[src/rtl/rob_unit.sv]
// In-order-commit reorder buffer sitting behind rename; returns displaced PRNs
// to the free list at retirement and drops everything on flush.
module rob_unit #(
  parameter int NUM_ENTRIES = 16,
  parameter int A_REG_W     = 5,
  parameter int P_REG_W     = 6,
  parameter int IDX_W       = $clog2(NUM_ENTRIES)
) (
  input  logic               clk,
  input  logic               rst_n,
  input  logic               alloc_valid,
  output logic               alloc_ready,
  input  logic               alloc_has_dest,
  input  logic [A_REG_W-1:0] alloc_areg,
  input  logic [P_REG_W-1:0] alloc_new_prn,
  input  logic [P_REG_W-1:0] alloc_old_prn,
  output logic [IDX_W-1:0]   alloc_idx,
  input  logic               cmpl_valid,
  input  logic [IDX_W-1:0]   cmpl_idx,
  output logic               commit_valid,
  input  logic               commit_ready,
  output logic               commit_has_dest,
  output logic [A_REG_W-1:0] commit_areg,
  output logic [P_REG_W-1:0] commit_new_prn,
  output logic [P_REG_W-1:0] commit_old_prn,
  input  logic               flush,
  output logic [IDX_W:0]     count,
  output logic               empty,
  output logic               full
);

  localparam logic [IDX_W:0] FULL_COUNT = (IDX_W+1)'(NUM_ENTRIES);

  logic [IDX_W-1:0]       head;
  logic [IDX_W-1:0]       tail;
  logic [IDX_W:0]         count_q;
  logic [NUM_ENTRIES-1:0] valid_q;
  logic [NUM_ENTRIES-1:0] done_q;

  logic               has_dest_q [NUM_ENTRIES];
  logic [A_REG_W-1:0] areg_q     [NUM_ENTRIES];
  logic [P_REG_W-1:0] new_prn_q  [NUM_ENTRIES];
  logic [P_REG_W-1:0] old_prn_q  [NUM_ENTRIES];

  logic alloc_fire;
  logic commit_fire;
  logic cmpl_hit;

  // Full/empty come from the occupancy counter only; head==tail is ambiguous.
  assign full        = (count_q == FULL_COUNT);
  assign empty       = (count_q == '0);
  assign count       = count_q;
  assign alloc_ready = !full;
  assign alloc_idx   = tail;

  assign alloc_fire   = alloc_valid && alloc_ready;
  assign commit_valid = !empty && valid_q[head] && done_q[head] && !flush;
  assign commit_fire  = commit_valid && commit_ready;
  // A completion racing the allocation into the same slot is stale.
  assign cmpl_hit     = cmpl_valid && valid_q[cmpl_idx] &&
                        !(alloc_fire && (cmpl_idx == tail));

  assign commit_has_dest = has_dest_q[head];
  assign commit_areg     = areg_q[head];
  assign commit_new_prn  = new_prn_q[head];
  assign commit_old_prn  = old_prn_q[head];

  always_ff @(posedge clk) begin
    if (!rst_n || flush) begin
      head    <= '0;
      tail    <= '0;
      count_q <= '0;
      valid_q <= '0;
      done_q  <= '0;
    end else begin
      if (cmpl_hit) begin
        done_q[cmpl_idx] <= 1'b1;
      end
      if (commit_fire) begin
        valid_q[head] <= 1'b0;
        done_q[head]  <= 1'b0;
        head          <= head + 1'b1;
      end
      if (alloc_fire) begin
        valid_q[tail] <= 1'b1;
        done_q[tail]  <= 1'b0;
        tail          <= tail + 1'b1;
      end
      case ({alloc_fire, commit_fire})
        2'b10:   count_q <= count_q + 1'b1;
        2'b01:   count_q <= count_q - 1'b1;
        default: count_q <= count_q;
      endcase
    end
  end

  // Payload storage needs no reset; valid/done gate every use of it.
  always_ff @(posedge clk) begin
    if (rst_n && !flush && alloc_fire) begin
      has_dest_q[tail] <= alloc_has_dest;
      areg_q[tail]     <= alloc_areg;
      new_prn_q[tail]  <= alloc_new_prn;
      old_prn_q[tail]  <= alloc_old_prn;
    end
  end

  a_alloc_hold: assert property (@(posedge clk) disable iff (!rst_n)
    (alloc_valid && !alloc_ready && !flush) |=>
      (alloc_valid && $stable({alloc_has_dest, alloc_areg, alloc_new_prn, alloc_old_prn})));

endmodule

[config.mk]
export PLATFORM = ihp-sg13g2
export DESIGN_NAME = rob_unit
export DESIGN_NICKNAME = d
export VERILOG_FILES = /design/src/rtl/rob_unit.sv
export SDC_FILE = /design/constraint.sdc
export NUM_CORES = 1
export LEC_CHECK = 0
export ABC_AREA = 1
export BUFFER_PORTS_ARGS = -buffer_cell sg13g2_buf_4
export CORE_MARGIN = 20
export CORE_UTILIZATION = 55
export CTS_CLUSTER_SIZE = 6
export DETAILED_ROUTE_END_ITERATION = 6
export GPL_ROUTABILITY_DRIVEN = 1
export PLACE_DENSITY_LB_ADDON = 0.25
export REMOVE_ABC_BUFFERS = 1
export SETUP_SLACK_MARGIN = 0.02
export SYNTH_ARGS = -nofsm -noshare
export SYNTH_HDL_FRONTEND = slang
export SYNTH_SLANG_ARGS = --single-unit
[constraint.sdc]
create_clock -name clk -period 1.4 [get_ports clk]
set_clock_uncertainty 0.05 [all_clocks]
set_input_delay 0.21 -clock clk [delete_from_list [all_inputs] [get_ports clk]]
set_output_delay 0.21 -clock clk [all_outputs]
set_load 0.01 [all_outputs]
==> metrics.cfg, run 1 <==
[worst_setup_path]
crit_fanout=5
timing.critical_path.slowest_cell_delay_ps=260
startpoint_type=flip-flop
worst_path_max_delay_cell=dfrbpq_2
worstPathRequired_ps=1630
critical_path.endpoint_type=flip-flop
timing.critical_path.max_delay_family=simple AND/OR/NAND/NOR gates
worstPathCellList=buf_1, nand3_1, nand2_1, nor2_2, nor2_2, nor2_2, a21oi_2, nand4_1, buf_4, inv_2, nand4_1, nand2b_1, nand2_2, nand2_2, nand2_2, nor2b_2
path_class=reg2reg
critPathBufInv=3
crit_arrival_ps=2280

[power_and_ir_drop]
design_power_total_mw=26.8
total_leakage_power_nw=1030
power_density_nw_per_um2=575
irDropWorstVdd_uv=23400

[finish]
fraction_of_layout_instances_using_a_drive_strength_above_1_pct=27.8
finalInstanceArea_um2=46600
area_growth_pct=52.9
antenna_cells=0
layout.core_utilization_pct=86.0
finish.net_count=2823
layout.filler_cells=1338
final_cells=2802

[place]
dpl_cell_area_um2=36700
dp_hpwl_um=49800
place_inst=2633
port-buffer-count=58
place_congestion=0.506
preCtsSetupSlack_ps=-415

[status]
status=finished with violations
failed_checks=max-fanout violations, negative setup slack

[job]
drv_cap=0

[global_routing]
sum_of_overflow_across_all_layers_after_global_routing=0
global_route.usage.total_pct=12.8
via_count_of_the_first_global_routing_pass=16400
grt_start_max_net_pins=17
grt_pass1_wl_um=116000
antenna_found_initial=0

[synth]
synth_common_cells=nand2_1 (429), o21ai_1 (416), dfrbpq_1 (337)
synth.yosys.warnings=1
leading_post_synthesis_cells_by_cell_area=dfrbpq_1 (54%), o21ai_1 (12%), nand2_1 (10%)
synth_seq_area_share_pct=54.2
synth.ff_latch_count=337
synthDominantAreaCellType=dfrbpq_1
yosys.cell_count.top_type=nand2_1
yosys.area.top_type_share_pct=54.2
netlist_instances=1997
syn_avg_cell_area_um2=15.3
synth_ff_type=dfrbpq_1
yosys.cell_types.count=30
post_syn_area_um2=30500

[timing]
layout_setup_ws_ps=-652
max_clock_freq_mhz=487
share_of_the_clock_period_used_by_the_worst_path_after_layout_pct=147
hold_viol_final=0
fanout_violations=1
slew-limit-headroom_pct=88.2
timing.final.crit_period_ps=2050
maxSlewViolCount=0
rsz0062_at_grt=true
setup-violations-final=358
worst_pin_slew_ps=297

[die]
design.die.area_um2=75800
floorplan.tapcells=0
row_count=61
design.core.area_um2=54100
starting_density_pct=56.3
pin_count=59
fp.dieW_um=275
die_height_um=275

[clock_tree]
cts.sinks=337
cts-buffers-inserted=74
insertion_delay_ps=400
cts_htree_levels=4
cts_tree=done
cts_root_buf=buf_8
clkSlewWorstSetupHoldPaths_ps=20
ctsLongestPathBuffers=3

[route]
detail-route-antenna-nets=0
wl_final_um=105000
vias_per_cell=7.15
routed_wire_length_per_instance_um=37.6
drt_first_pass_iters=5
first_iter_violations=2205
drc=0
vias=20000

[hold_path]
hold_path.class=in2reg

[worst min-delay path, delay by kind of cell]
| kind | cells | cell delay, ps |
|---|---|---|
| AOI/OAI and AO/OA | 1 | 90 |
| buffers and inverters | 2 | 170 |
[stage by stage]
stage | hold slack [ps] | setup TNS, ps
floorplan | 216 | -301710
finish | 55.3 | -116790
detailed placement | 230 | -44950
global placement | 225 | -27670
CTS | 3.62 | -27350
global route | 24.6 | -139000
[cell usage in the layout, fill, tap and decap left out, drive strengths merged]
master	count
a21oi	124
a221oi	4
a22oi	5
and2	11
buf	617
dfrbpq	337
dlygate4sd3	7
inv	166
nand2	438
nand2b	45
nand3	156
nand4	3
nor2	79
nor2b	7
nor3	25
nor4	18
o21ai	416
tiehi	337
xnor2	4
xor2	3
[power by group]
| group | total, mW | internal [mW] | switching, mW |
|---|---|---|---|
| Combinational | 1.15 | 0.435 | 0.714 |
| Clock | 12.1 | 8.35 | 3.78 |
| Sequential | 13.5 | 13.4 | 0.121 |
[state kept, by name, summed over array words and instances, names as in the netlist, named ones only]
name	flops
head	4
old_prn_q	96
valid_q	16
has_dest_q	16
count	5
done_q	16
alloc_idx	4
areg_q	80
new_prn_q	96
[final timing paths]
| check | from | to | slack (ps) | depth (start not counted) |
|---|---|---|---|---|
| worst max-delay path | head[0] | count[4] | -650 | 16 |
| worst min-delay path | alloc_areg[3] | areg_q[9][3] | 60 | 3 |
| worst max register to register | head[0] | count[4] | -650 | 16 |
| worst min register to register | new_prn_q[14][4] | new_prn_q[14][4] | 230 | 2 |
[logic make-up after synthesis]
family,synth area share (%)
and+or+nand+nor,20.6
AOI/OAI and AO/OA,16.5
DFF,54.2
buffers and inverters,8.33
xor gates and xnor gates,0.334
other,0.0238
[metal layers]
layer,GRT usage (%),routed length (um)
Metal5,0,412
Metal4,1.29,18700
Metal3,18.3,38100
Metal2,33.3,48100
[final cells by class]
| type | count | area, um2 | share of cell area [%] |
|---|---|---|---|
| Clock buffer | 81 | 3650 | 7.84 |
| Clock inverter | 2 | 16.3 | 0.0351 |
| Inverter | 164 | 951 | 2.04 |
| Multi-Input combinational cell | 1338 | 12800 | 27.5 |
| Sequential cell | 337 | 16500 | 35.5 |
| Tie cell | 337 | 2450 | 5.25 |
| Timing Repair Buffer | 543 | 10200 | 21.9 |
[repair_timing]
item | in CTS | in global routing
endpoints found under the hold margin | 8 | 0
gates resized for setup | 260 | 445
hold buffers | 7 | 0
setup endpoints to repair | 351 | 359
setup buffers | 46 | 58
pin swaps | 76 | 87
Note: power is estimated with default switching activity, not from simulation.
==> run 2: changes to the inputs <==
--- a/config.mk
+++ b/config.mk
@@ -11,7 +11,7 @@
 export CORE_UTILIZATION = 55
 export CTS_CLUSTER_SIZE = 6
 export DETAILED_ROUTE_END_ITERATION = 6
-export GPL_ROUTABILITY_DRIVEN = 1
+export GPL_ROUTABILITY_DRIVEN = 0
 export PLACE_DENSITY_LB_ADDON = 0.25
 export REMOVE_ABC_BUFFERS = 1
 export SETUP_SLACK_MARGIN = 0.02
==> constraint.sdc (replaced) <==
create_clock -name clk -period 1.8 [get_ports clk]
set_clock_uncertainty 0.05 [all_clocks]
set_input_delay 0.27 -clock clk [delete_from_list [all_inputs] [get_ports clk]]
set_output_delay 0.27 -clock clk [all_outputs]
set_load 0.01 [all_outputs]
==> metrics.cfg, run 2 (synthesis gave the netlist of run 1 again) <==
[status]
status=finished with violations
failed_checks=max-fanout violations, negative setup slack

[route]
vias_per_cell=5.98
drc=0
routed_wire_length_per_instance_um=25.9
wl_final_um=68200
first_iter_violations=1037
drt_first_pass_iters=5
vias=15800
detail-route-antenna-nets=0

[timing]
fanout_violations=1
hold_viol_final=0
timing.final.crit_period_ps=1830
rsz0062_at_grt=true
setup-violations-final=1
slew-limit-headroom_pct=88.6
maxSlewViolCount=0
timing.setup.tns_ps=-33.8
share_of_the_clock_period_used_by_the_worst_path_after_layout_pct=102
layout_setup_ws_ps=-33.8
max_clock_freq_mhz=545
worst_pin_slew_ps=287

[worst_setup_path]
cp.depth=10
crit-reg2reg-launch=head[1]
critical_path.endpoint_type=output pin
worstPathRequired_ps=1480
worstPathCellList=inv_8, buf_16, buf_16, buf_8, a21oi_2, o21ai_1, nand3_1, nand3_1, nand2_2, buf_8
critPathBufInv=5
critical_path_end=commit_areg[1]
timing.critical_path.max_delay_family=buffers and inverters
crit_arrival_ps=1510
worst_path_max_delay_cell=dfrbpq_2
timing.critical_path.slowest_cell_delay_ps=290
r2r-end=count[4]
path_class=reg2out
worst-r2r-cell-count=16
crit_fanout=8
startpoint_type=flip-flop
regToRegSetupSlack_ps=20

[die]
pin_count=59
design.die.area_um2=75800
fp.dieW_um=275
floorplan.tapcells=0
row_count=61
design.core.area_um2=54100
die_height_um=275
starting_density_pct=56.3

[global_routing]
via_count_of_the_first_global_routing_pass=14900
grt_start_max_net_pins=17
sum_of_overflow_across_all_layers_after_global_routing=0
global_route.usage.total_pct=11.1
grt_pass1_wl_um=101000
antenna_found_initial=0

[clock_tree]
insertion_delay_ps=390
clkSlewWorstSetupHoldPaths_ps=20
cts-buffers-inserted=74
cts_htree_levels=4
cts_root_buf=buf_8
cts_tree=done
cts.sinks=337
ctsLongestPathBuffers=3

[place]
place_inst=2519
dp_hpwl_um=47500
port-buffer-count=58

[finish]
layout.cells.most_common=o21ai_1
layout.filler_cells=2246
largest_registers=new_prn_q x96, old_prn_q x96, areg_q x80
final_cells=2634
fraction_of_layout_instances_using_a_drive_strength_above_1_pct=15.7
antenna_cells=0
seq_area_um2=16500
area_growth_pct=31.3
multi_input_gate_area_in_the_final_layout_um2=11700
mostFrequentLayoutCells=o21ai_1 (416), nand2_1 (401), tiehi (337), dfrbpq_1 (331), nand3_1 (156)
finish.net_count=2655

[job]
drv_cap=0

[power_and_ir_drop]
power_density_nw_per_um2=509
irDropWorstVdd_uv=17900
total_leakage_power_nw=1210

[hold_path]
hold_path.class=in2reg
hold-path-cell-count=3

run 2: changes by cell type in the layout (fill, tap and decap cells not counted), moves of 12 or more:
cell / delta
nand2_1: +195
nand2_2: -195
buf_16: -86
buf_8: -76
buf_1: -56
buf_4: +34
buf_2: +23
nor2_1: +23
nor2_2: -23
a21oi_1: +20
a21oi_2: -20
nor4_1: +12
nor4_2: -12
run 2: final cells by class:
class / instances / area share, %
Sequential cell: 337 / 41.3
Clock buffer: 81 / 9.13
Inverter: 164 / 2.36
Multi-Input combinational cell: 1338 / 29.3
Timing Repair Buffer: 375 / 11.7
Tie cell: 337 / 6.12
Clock inverter: 2 / 0.0408
run 2: how the worst min path moves through the flow:
| stage | endpoint | startpoint | slack [ps] |
|---|---|---|---|
| final | new_prn_q[10][4] | alloc_new_prn[4] | 60 |
| after detailed placement | old_prn_q[10][1] | old_prn_q[10][1] | 230 |
| after global placement | new_prn_q[8][0] | new_prn_q[8][0] | 230 |
| after CTS | new_prn_q[4][1] | alloc_new_prn[1] | 30 |
| after global routing | new_prn_q[14][4] | alloc_new_prn[4] | 50 |
| after floorplan | areg_q[10][0] | areg_q[10][0] | 220 |
run 2: layer usage:
layer | global-route usage [%] | vias up | wire length, um
Metal5 | 0 | - | 96
Metal4 | 0.580 | 8 | 4310
Metal3 | 17.2 | 658 | 28500
Metal2 | 27.8 | 7298 | 35400
Metal1 | - | 7794 | -
run 2: timing repair:
| action | in CTS | in global routing |
|---|---|---|
| setup buffers | 4 | 29 |
| endpoints found under the hold margin | 0 | 0 |
| gates resized for setup | 105 | 161 |
| setup endpoints to repair | 116 | 302 |
| pin swaps | 5 | 67 |
| hold buffers | 0 | 0 |
run 2: through the flow:
stage / setup WS [ps] / total power, mW / instance area (um2) / utilization [%] / hold WS [ps]
after floorplan: -2020 / 10.9 / 31300 / - / 216
after global placement: -43.2 / 11.2 / 34600 / 63.9 / 226
after detailed placement: -88.3 / 11.2 / 34600 / 63.9 / 229
after CTS: -47.6 / 20.3 / 38700 / 71.5 / 25.6
after global routing: -125 / 20.7 / 40000 / 73.9 / 45.1
final: -33.8 / 20.3 / 40000 / 73.9 / 62.6
run 2: power breakdown:
part	total, mW	switching, mW	internal (mW)
Combinational	0.705	0.434	0.271
Sequential	10.5	0.0725	10.4
Clock	9.16	2.67	6.49
Total	20.3	3.18	17.2
run 2: worst register-to-register path: stages (launching register included):
cell      delay (ps)
dfrbpq_2         240
buf_8            110
nand3_1          110
nand2_1           80
nor2_1            50
nor2b_1           60
nor2_1            50
a21oi_2           90
nand4_1          140
buf_2            150
xnor2_1          120
nor2b_2          140
nand2_2           60
nand2_2           50
nand2_2           50
nand2_2           30
nor2b_2           90
==> run 3: changes to the inputs <==
==> constraint.sdc (replaced) <==
create_clock -name clk -period 1.8 [get_ports clk]
set_clock_uncertainty 0.05 [all_clocks]
set_input_delay 0.18 -clock clk [delete_from_list [all_inputs] [get_ports clk]]
set_output_delay 0.18 -clock clk [all_outputs]
set_load 0.01 [all_outputs]
==> metrics.cfg, run 3 (synthesis gave the netlist of run 1 again) <==
[timing]
fanout_violations=1
setup-violations-final=0
timing.final.crit_period_ps=1750
worst_pin_slew_ps=314
hold_viol_final=0
slew-limit-headroom_pct=87.5
share_of_the_clock_period_used_by_the_worst_path_after_layout_pct=97.1
maxSlewViolCount=0
max_clock_freq_mhz=572
layout_setup_ws_ps=53.0
rsz0062_at_grt=true
fin_worst_hold_slack_ps=27.0

[global_routing]
sum_of_overflow_across_all_layers_after_global_routing=0
globalRoute.busiestLayer=Metal2
grt_pass1_wl_um=99600
use_metal2_pct=27.5
via_count_of_the_first_global_routing_pass=14700
grt_start_max_net_pins=17
grt_util_metal3_pct=16.9
global_route.usage.total_pct=10.9
fraction_of_metal4_tracks_used_by_global_routing_pct=0.411
antenna_found_initial=0

[power_and_ir_drop]
power_density_nw_per_um2=516
irDropWorstVdd_uv=11200
total_leakage_power_nw=1210

[hold_path]
worstHoldStart=alloc_areg[4]
hold_path.class=in2reg

[status]
status=finished with violations
failed_checks=max-fanout violations

[route]
vias_per_cell=5.90
detail-route-antenna-nets=0
wl_final_um=66100
drt_first_pass_iters=4
drc=0
vias=15500
first_iter_violations=994
routed_wire_length_per_instance_um=25.2

[job]
drv_cap=0

[finish]
area_growth_pct=29.1
fraction_of_layout_instances_using_a_drive_strength_above_1_pct=14.5
final_cells=2620
layout.core_utilization_pct=72.7
finish.net_count=2641
layout.filler_cells=2387
antenna_cells=0
largest_registers=new_prn_q x96, old_prn_q x96, areg_q x80
layout.cells.most_common=o21ai_1
finalInstanceArea_um2=39300
mostFrequentLayoutCells=o21ai_1 (416), nand2_1 (410), tiehi (337), dfrbpq_1 (332), nand3_1 (156)

[place]
dp_hpwl_um=46800
dpl_cell_area_um2=34500
port-buffer-count=58
preCtsSetupSlack_ps=-118
place_inst=2504

[worst_setup_path]
regToRegSetupSlack_ps=50
startpoint=head[0]
worstPathRequired_ps=2020
crit_fanout=7
path_class=reg2reg
crit-reg2reg-launch=head[0]
crit_arrival_ps=1960
critical_path.endpoint_type=flip-flop
startpoint_type=flip-flop

[die]
fp.dieW_um=275
design.die.area_um2=75800
die_height_um=275
pin_count=59
starting_density_pct=56.3
row_count=61
design.core.area_um2=54100
floorplan.tapcells=0

[clock_tree]
ctsLongestPathBuffers=3
cts.sinks=337
cts_tree=done
cts_root_buf=buf_8
insertion_delay_ps=390
clkSlewWorstSetupHoldPaths_ps=20
cts-buffers-inserted=74
cts_htree_levels=4

run 3: cell count changes in the layout (fill, tap and decap cells not counted), moves of 7 or more:
| cell | change |
|---|---|
| nor2_1 | +7 |
| dlygate4sd3_1 | +10 |
| nand2_2 | -9 |
| nor2_2 | -7 |
| buf_1 | -15 |
| nand2_1 | +9 |
| buf_8 | -17 |
| buf_16 | -8 |
| buf_2 | +13 |
run 3: layout make-up:
type | count | area [um2] | area share [%]
inverters | 164 | 938 | 2.38
repair buffers | 361 | 4130 | 10.5
flip-flops and latches | 337 | 16500 | 42.0
clock buffers | 81 | 3650 | 9.29
tie cells | 337 | 2450 | 6.22
multi-input cells | 1338 | 11600 | 29.6
clock inverters | 2 | 16.3 | 0.0415
run 3: metal layers:
layer   share of wire [%]  wire length, um
Metal4                6.2             4120
Metal3                 41            27400
Metal5               0.12               82
Metal2                 52            34500
run 3: critical path: stages, from the launching register on:
cell and delay (ps):
dfrbpq_2 220, buf_8 100, nand2_2 60, inv_2 40, nand2_1 40, nand2_1 70, nor2_1 100, nor2_1 50
nor2_1 90, nand2_2 70, nand4_1 50, buf_2 130, nand2_1 110, a21oi_2 130, nor2b_2 60, nand2_2 30
nand2_2 50, nand3_1 50, nand2_1 80, nor2b_2 50
run 3: where the power goes:
group	internal (mW)	switching, mW
registers	10.4	0.0713
logic	0.263	0.416
clock network	6.48	2.66
run 3: final timing paths:
kind / to / cells past startpoint
worst max register to register: count[4] / 19
worst min-delay path: areg_q[10][4] / 3
worst max-delay path: count[4] / 19
worst min register to register: areg_q[14][3] / 2
run 3: repair_timing:
item                                    CTS  global route
hold buffers                             10             0
endpoints found under the setup margin   61           300
hold endpoints to repair                 26             0
gates cloned                              0             0
setup buffers                             4            19
pin swaps                                 6            38
resized for setup                        49           137
run 3: per-stage QoR:
| stage | power (mW) | setup TNS [ps] |
|---|---|---|
| final | 20.3 | 0 |
| after global routing | 20.7 | -812 |
| after CTS | 20.3 | 0 |
| after detailed placement | 11.2 | -418 |
| after global placement | 11.1 | 0 |
| after floorplan | 10.9 | -150060 |
